### src/rtl/me_pkg.sv
// me_pkg: state encoding and parameter defaults shared by the CTU motion-estimation scheduler.
package me_pkg;

  localparam int CTU_W_DEFAULT       = 7;
  localparam int WDOG_CYCLES_DEFAULT = 4095;

  localparam logic [2:0] ST_IDLE  = 3'd0;
  localparam logic [2:0] ST_LOAD  = 3'd1;
  localparam logic [2:0] ST_START = 3'd2;
  localparam logic [2:0] ST_RUN   = 3'd3;
  localparam logic [2:0] ST_OUT   = 3'd4;
  localparam logic [2:0] ST_NEXT  = 3'd5;
  localparam logic [2:0] ST_DONE  = 3'd6;

endpackage

### src/rtl/ctu_me_wdog.sv
// ctu_me_wdog: counts RUN cycles since RUN entry and flags the cycle in which the limit is reached.
module ctu_me_wdog
  import me_pkg::*;
#(
  parameter int unsigned LIMIT = WDOG_CYCLES_DEFAULT
) (
  input  logic clk,
  input  logic rst_n,
  input  logic clear,
  input  logic run,
  output logic expired
);

  localparam int CW = $clog2(LIMIT + 1);
  localparam logic [CW-1:0] LIMIT_M1 = CW'(LIMIT - 1);
  localparam logic [CW-1:0] ONE      = CW'(1);

  logic [CW-1:0] count;

  always_ff @(posedge clk or negedge rst_n) begin
    if (!rst_n) begin
      count <= '0;
    end else if (clear) begin
      count <= '0;
    end else if (run) begin
      count <= count + ONE;
    end
  end

  // count holds completed RUN cycles, so the current cycle is the LIMIT-th one at LIMIT-1
  assign expired = run && (count == LIMIT_M1);

endmodule

### src/rtl/ctu_me_sched.sv
// ctu_me_sched: walks a frame in raster CTU order, sequencing load, PE-array search and result output.
// Defining CTU_ME_WDOG_EN adds a RUN-state watchdog that raises err_timeout and returns to IDLE.
module ctu_me_sched
  import me_pkg::*;
#(
  parameter int CTU_W       = CTU_W_DEFAULT,
  parameter int WDOG_CYCLES = WDOG_CYCLES_DEFAULT
) (
  input  logic             clk,
  input  logic             rst_n,
  input  logic             frame_start,
  input  logic [CTU_W-1:0] frame_w_ctu,
  input  logic [CTU_W-1:0] frame_h_ctu,
  input  logic             abort,
  output logic             load_req,
  input  logic             load_done,
  output logic             begin_prepare,
  input  logic             me_done,
  output logic             res_valid,
  input  logic             res_ready,
  output logic [CTU_W-1:0] ctu_x,
  output logic [CTU_W-1:0] ctu_y,
  output logic             busy,
  output logic             frame_done,
  output logic             err_timeout
);

  localparam logic [CTU_W-1:0] ONE = CTU_W'(1);

  logic [2:0]       state, state_nxt;
  logic [CTU_W-1:0] w_q, h_q, w_nxt, h_nxt;
  logic [CTU_W-1:0] x_nxt, y_nxt;
  logic             wdog_expired;

  always_comb begin
    state_nxt = state;
    w_nxt     = w_q;
    h_nxt     = h_q;
    x_nxt     = ctu_x;
    y_nxt     = ctu_y;
    case (state)
      ST_IDLE: begin
        if (frame_start && (frame_w_ctu != '0) && (frame_h_ctu != '0)) begin
          w_nxt     = frame_w_ctu;
          h_nxt     = frame_h_ctu;
          x_nxt     = '0;
          y_nxt     = '0;
          state_nxt = ST_LOAD;
        end
      end
      ST_LOAD:  if (load_done) state_nxt = ST_START;
      ST_START: state_nxt = ST_RUN;
      ST_RUN: begin
        if (me_done) state_nxt = ST_OUT;
        else if (wdog_expired) state_nxt = ST_IDLE;
      end
      ST_OUT:   if (res_ready) state_nxt = ST_NEXT;
      ST_NEXT: begin
        if (ctu_x < w_q - ONE) begin
          x_nxt     = ctu_x + ONE;
          state_nxt = ST_LOAD;
        end else begin
          x_nxt     = '0;
          y_nxt     = ctu_y + ONE;
          state_nxt = (ctu_y == h_q - ONE) ? ST_DONE : ST_LOAD;
        end
      end
      ST_DONE:  state_nxt = ST_IDLE;
      default:  state_nxt = ST_IDLE;
    endcase
    // abort overrides every other event in a busy state
    if (abort && (state != ST_IDLE)) state_nxt = ST_IDLE;
  end

  always_ff @(posedge clk or negedge rst_n) begin
    if (!rst_n) begin
      state         <= ST_IDLE;
      w_q           <= '0;
      h_q           <= '0;
      ctu_x         <= '0;
      ctu_y         <= '0;
      load_req      <= 1'b0;
      begin_prepare <= 1'b0;
      res_valid     <= 1'b0;
      busy          <= 1'b0;
      frame_done    <= 1'b0;
    end else begin
      state         <= state_nxt;
      w_q           <= w_nxt;
      h_q           <= h_nxt;
      ctu_x         <= x_nxt;
      ctu_y         <= y_nxt;
      load_req      <= (state_nxt == ST_LOAD);
      begin_prepare <= (state_nxt == ST_START);
      res_valid     <= (state_nxt == ST_OUT);
      busy          <= (state_nxt != ST_IDLE);
      frame_done    <= (state_nxt == ST_DONE);
    end
  end

`ifdef CTU_ME_WDOG_EN
  logic wdog_clear, wdog_run;

  assign wdog_run   = (state == ST_RUN);
  assign wdog_clear = (state != ST_RUN) && (state_nxt == ST_RUN);

  ctu_me_wdog #(
    .LIMIT(WDOG_CYCLES)
  ) u_wdog (
    .clk    (clk),
    .rst_n  (rst_n),
    .clear  (wdog_clear),
    .run    (wdog_run),
    .expired(wdog_expired)
  );

  // me_done and abort both take precedence over a timeout in the same cycle
  always_ff @(posedge clk or negedge rst_n) begin
    if (!rst_n) err_timeout <= 1'b0;
    else        err_timeout <= wdog_expired && !me_done && !abort;
  end
`else
  assign wdog_expired = 1'b0;
  assign err_timeout  = 1'b0;
`endif

endmodule

### config.mk
export PLATFORM = ihp-sg13g2
export DESIGN_NAME = ctu_me_sched
export DESIGN_NICKNAME = d
export VERILOG_FILES = /design/src/rtl/me_pkg.sv /design/src/rtl/ctu_me_wdog.sv /design/src/rtl/ctu_me_sched.sv
export SDC_FILE = /design/constraint.sdc
export NUM_CORES = 1
export LEC_CHECK = 0
export ABC_CLOCK_PERIOD_IN_PS = 1650
export BUFFER_PORTS_ARGS = -buffer_cell sg13g2_buf_2
export CORE_ASPECT_RATIO = 2
export CORE_UTILIZATION = 35
export DETAILED_ROUTE_END_ITERATION = 8
export PLACE_DENSITY_LB_ADDON = 0.2
export SETUP_SLACK_MARGIN = 0.1
export SLEW_MARGIN = 20
export SYNTH_ARGS = -nofsm -noshare
export SYNTH_HDL_FRONTEND = slang
export SYNTH_SLANG_ARGS = --single-unit
export TNS_END_PERCENT = 20
### constraint.sdc
create_clock -name clk -period 1.65 [get_ports clk]
set_clock_uncertainty 0.05 [all_clocks]
set_input_delay 0.165 -clock clk [delete_from_list [all_inputs] [get_ports clk]]
set_output_delay 0.165 -clock clk [all_outputs]
set_load 0.1 [all_outputs]
After elaboration in Yosys (flattened, before gate mapping)
Index checks and enable logic that the tools add are counted.
{"block": "word_totals", "ramBits": 0, "rom_bits": 0, "out_inout_bits": 20, "latch_bits": 0, "word_cells": 52, "regBits": 36, "in_bits": 21, "memories": 0}
{"block": "classes", "n_div": 0, "shift": 0, "addsub": 4, "n_lt_le_gt_ge": 1, "n_mux": 13, "n_mul": 0, "n_reduce_logical": 12, "eq_ne": 12, "bitwise_logic": 0}
{"op": "$pmux 7 s2", "count": 2}
{"op": "$mux 3", "count": 7}
{"op": "$mux 7", "count": 3}
{"op": "$pmux 3 s6", "count": 1}
{"op": "$add 7x1->7 const B", "count": 2}
{"op": "$reduce_bool 7->1", "count": 2}
{"op": "$sub 7x1->7 const B", "count": 2}
{"op": "$eq 3x3->1 const B", "count": 4}
{"op": "$eq 3x2->1 const B", "count": 3}
{"op": "$eq 7x7->1", "count": 1}
{"op": "$lt 7x7->1", "count": 1}
{"op": "$eq 3x1->1 const B", "count": 2}
{"op": "$reduce_bool 3->1", "count": 2}
{"op": "$ne 2x2->1 const B", "count": 2}
{"op": "$reduce_and 2->1", "count": 2}
{"op": "$logic_and 1x1->1", "count": 3}
{"op": "$logic_not 3->1", "count": 1}
{"op": "$reduce_and 3->1", "count": 1}
{"op": "$reduce_bool 2->1", "count": 1}

Longest topological paths before layout
{"block": "logic_depth", "depth_word": 7, "ltp_mapped": 9, "ltp_nobuf": 7}

Worst setup path after synthesis
No wires, ideal clock.
{"block": "synth_path", "path_type": "reg-to-reg", "from": "register ctu_x[2]", "to": "register ctu_y[3]", "required_ns": 1.473, "path_buffers": 1, "t_arrival_ns": 1.626, "synth_period_minus_slack_ns": 1.802, "slack_ns": -0.152, "path_stages_with_launch": 9, "setup_ns": 0.127, "path_cell_list": "dfrbpq_1 -> buf_1 -> a21oi_1 -> o21ai_1 -> a221oi_1 -> or3_1 -> o21ai_1 -> nand4_1 -> a21oi_1"}
{"block": "synth_between", "elab_chain_len": 3}
{"item": "start, declared", "line": "ctu_me_sched.sv:21", "text": "output logic [CTU_W-1:0] ctu_x,"}
{"item": "start signal, assigned", "line": "ctu_me_sched.sv:91", "text": "ctu_x <= x_nxt;"}
{"item": "$lt 7x7->1", "line": "ctu_me_sched.sv:59", "text": "if (ctu_x < w_q - ONE) begin"}
{"item": "$ne 2x2->1 (no source line)"}
{"item": "$reduce_and 3->1 (no source line)"}
{"item": "end signal, assigned", "line": "ctu_me_sched.sv:92", "text": "ctu_y <= y_nxt;"}
{"item": "end, declared", "line": "ctu_me_sched.sv:22", "text": "output logic [CTU_W-1:0] ctu_y,"}
No other way between the ends.
A chain may end at the register's enable or synchronous reset.

Worst setup path in the final report
{"block": "layout_path", "from": "register w_q[2]", "to": "register ctu_y[6]"}
{"block": "layout_between", "elab_chain_len": 4}
{"item": "start, declared", "line": "ctu_me_sched.sv:31", "text": "logic [CTU_W-1:0] w_q, h_q, w_nxt, h_nxt;"}
{"item": "start signal, assigned", "line": "ctu_me_sched.sv:89", "text": "w_q <= w_nxt;"}
{"item": "$sub 7x1->7", "line": "ctu_me_sched.sv:59"}
{"item": "$lt 7x7->1", "line": "ctu_me_sched.sv:59"}
{"item": "$ne 2x2->1 (no source line)"}
{"item": "$reduce_and 3->1 (no source line)"}
No other way between the ends.

==> out/metrics.sh <==
SYNTH_FP_NETS=288
INITIAL_CORE_UTIL_PCT=36.32
DESIGN.FINAL.NETS=362
WORST_SLEW_PIN_SLEW_NS=0.3710
FIN_CELLS=346
MOST_REPEATED_CELL_IN_THE_GATE_LEVEL_NETLIST_AFTER_SYNTHESIS='dfrbpq_1'
CLASSIFICATION_OF_THE_WORST_SETUP_PATH='register to register'
SLEW_HEADROOM_PCT=85.20
AVGSYNTHCELLAREA_UM2=15.11
MAX_FREQ_MHz=620.2
CLKLATENCYLATEPIN_NS=0.17
TRITONCTS='built'
CORE-AREA_UM2=11110
DESIGN.DIE.AREA_UM2=20730
SYNTHTOLAYOUTAREAGROWTH_PCT=21.54
FIN_CRIT_SH_PCT=97.72
STARTPOINT_TYPE='register'
GRT_START_MAX_NET_PINS=9
DRTANTENNAVIOLNETS=0
DPL.CELL_COUNT=320
HOLDCRITPATHCLASS='input pin to register'
VIA_PER_INST=6.116
CTS_HOLD_BUF=0
PORT-BUFFER-COUNT=39
MULTI_INPUT_COMB_AREA_UM2=2154
TIMING_MAX_TRANSITION_VIOLATIONS_FINAL=0
DR_WL_METAL4_UM=305
FIRST_PASS_GRT_WIRE_LENGTH_UM=13800
FIRST_GLOBAL_VIAS=2092
PLACE.GP.CONGESTION=0.5063
SEQ_AREA_UM2=1774
SYNTH_LARGEST_AREA_CELL='dfrbpq_1'
SYN-INSTANCE-COUNT=267
SYNTH.TOP_CELLS.BY_AREA='dfrbpq_1 (44%), o21ai_1 (5.6%), nor2_1 (4.9%)'
ROUTED_WIRELENGTH_UM=9052
DETAILROUTE.WIRELENGTH.METAL3_UM=3303
FANOUT_VIOLATIONS=0
RSZ0062_AT_GRT='yes'
DRT_ITER0_MARKERS=189
STATUS='complete, no violations'
CLK_TRANSITION_REPORTED_PATHS_NS=0.03
CHIPWIDTH_UM=110.9
NUMCTSBUFFERS=9
TOP_LEVEL_PORTS=41
TOTAL_LEAKAGE_POWER_uW=0.4026
SYNTH.TOP_CELLS.BY_COUNT='dfrbpq_1 (36), nor2_1 (27), nand2_1 (26)'
MAX_CAP_VIOLATIONS=0
NUMBER_OF_SETUP_VIOLATIONS_IN_THE_FINAL_REPORT=0
ROUTEDLENGTHMETAL2_UM=5443
YS_DOMINANT_REG_CELL='dfrbpq_1'
CRITPATHREQUIREDTIME_NS=1.65
SYN_AREA_UM2=4035
OVERFLOW=0
CP-END-KIND='register'
DETAILROUTE.VIA_COUNT=2116
DRC=0
FIRST_PASS_ITERS=4
WORST-ENDPOINT-ARRIVAL_NS=1.62
ROWS=39
MAXIMUM_VDD_DROP_mV=5.198
CRITPATHMAXFANOUT=8
PLACE.DETAILED.HPWL_UM=7101
DIODES=0
FINAL_LAYOUT_SIZE_SUFFIX_GT1_SHARE_PCT=24.28
TRITONCTS_NUM_SINKS=36
N_FILL_CELL=723
MINIMUM_PERIOD_IMPLIED_BY_THE_FINAL_WORST_SETUP_SLACK_NS=1.612
ANTENNA_FOUND_INITIAL=0
SYNTH_SEQUENTIAL_AREA_RATIO_PCT=43.71
POST_SYNTH_NUM_CELL_TYPES=30
OVERALL_ROUTING_RESOURCE_USAGE_PCT=6.304
COUNT_OF_STATE_ELEMENTS_AFTER_SYNTHESIS=36
ROUTE.DETAILED.WL_PER_INST_UM=26.16
SYNTH.TOP_CELL.AREA_SHARE_PCT=43.71
CTS.PATH.MAX_BUFFERS=2
TIMING.FINAL.HOLD_VIOLATIONS=0
CTS-HTREE-LEVELS=3
FP.DIEH_UM=186.9
POWER_DENSITY_nW_PER_UM2=749.2
SYNTH_WARNINGS=1
FIN_TNS_SETUP_NS=0
CTSROOTBUFFERMASTER='buf_8'
TAPCELLCOUNT=0
cell families (layout without fill, tap and decap cells):
logic type / count (synthesis) / after routing / synth area share (%)
and+or+nand+nor: 127 / 127 / 28.64
AOI/OAI and AO/OA: 58 / 58 / 14.25
DFF: 36 / 36 / 43.71
buffers and inverters: 23 / 102 / 4.137
muxes: 12 / 12 / 5.486
xor gates and xnor gates: 10 / 10 / 3.597
other: 1 / 1 / 0.1799
worst paths after layout:
path / from / end / slack (ns) / depth (start not counted)
max: w_q[2]$_DFFE_PN0P_ / ctu_y[6]$_DFFE_PN0P_ / 0.04 / 11
max in group asynchronous: rst_n / ctu_x[4]$_DFFE_PN0P_ / 0.89 / 3
min reg2reg: h_q[6]$_DFFE_PN0P_ / h_q[6]$_DFFE_PN0P_ / 0.28 / 1
min: frame_w_ctu[4] / w_q[4]$_DFFE_PN0P_ / 0.11 / 3
min in group asynchronous: rst_n / h_q[4]$_DFFE_PN0P_ / 0.18 / 1
max reg2reg: w_q[2]$_DFFE_PN0P_ / ctu_y[6]$_DFFE_PN0P_ / 0.04 / 11
registers in the layout (all words and copies together), names as in the netlist:
register / cells
ctu_x: 7
ctu_y: 7
h_q: 7
w_q: 7
state: 3
begin_prepare: 1
busy: 1
frame_done: 1
load_req: 1
res_valid: 1
layout make-up:
cell class,instances,area share (%)
Clock inverter,4,0.4440
Inverter,13,1.443
Clock buffer,12,4.772
Sequential cell,36,36.18
Tie cell,1,0.1480
Timing Repair Buffer,73,13.10
Multi-Input combinational cell,207,43.91
layer usage:
metal | part of all wire [%] | up-vias | track usage [%]
Metal5 | 0 | - | 0
Metal4 | 3.4 | 0 | 0.2124
Metal3 | 36 | 63 | 7.757
Metal2 | 60 | 944 | 18.83
Metal1 | - | 1109 | -
power by group:
| group | internal [uW] | switching (uW) |
|---|---|---|
| clock network | 428 | 254 |
| logic | 540 | 762 |
| registers | 1530 | 161 |
timing repair:
item / in CTS / in global routing
setup buffers: 4 / 6
resized for setup: 2 / 18
endpoints found under the setup margin: 19 / 26
pin swaps: 3 / 16
through the flow:
step / setup WS [ns] / total power [uW] / hold slack, ns / utilization, % / instance area (um2)
final: 0.03765 / 3674 / 0.1119 / 44.15 / 4904
after floorplan: 0.05579 / 2606 / 0.2106 / - / 4064
after global routing: -0.05634 / 3866 / 0.1064 / 44.15 / 4904
after global placement: -0.04896 / 2909 / 0.2705 / 40.50 / 4500
after detailed placement: -0.1219 / 2915 / 0.2715 / 40.50 / 4500
after CTS: 0.04450 / 3610 / 0.1037 / 43.12 / 4790
worst max-delay path: stages (launching register included):
cell      delay [ns]
dfrbpq_2        0.19
nor4_2          0.17
buf_4           0.16
buf_1           0.09
nor2_2          0.03
a221oi_1        0.13
buf_2           0.15
and2_1          0.10
a221oi_1        0.06
buf_2           0.15
nor2_2          0.07
mux2_1          0.16
cells in the final DEF, fill, tap and decap left out:
cell type,count
buf_2,49
dfrbpq_1,30
o21ai_1,25
buf_1,25
nand2_1,23
nor2_1,22
inv_1,17
a21oi_1,16
nand2b_1,13
nor3_1,10
mux2_1,10
buf_8,10
nor2b_1,9
and2_1,8
xor2_1,6
a22oi_1,6
nand3_1,6
dfrbpq_2,6
nand3b_1,5
a221oi_1,5
nor2_2,5
nor4_1,4
xnor2_1,4
or3_1,4
and3_1,4
nand4_1,4
a21o_1,3
nor4_2,3
a21oi_2,3
nand2_2,3
or2_1,2
mux2_2,2
and3_2,1
nor3_2,1
tielo,1
buf_4,1
Power figures use the tool's default switching activity.
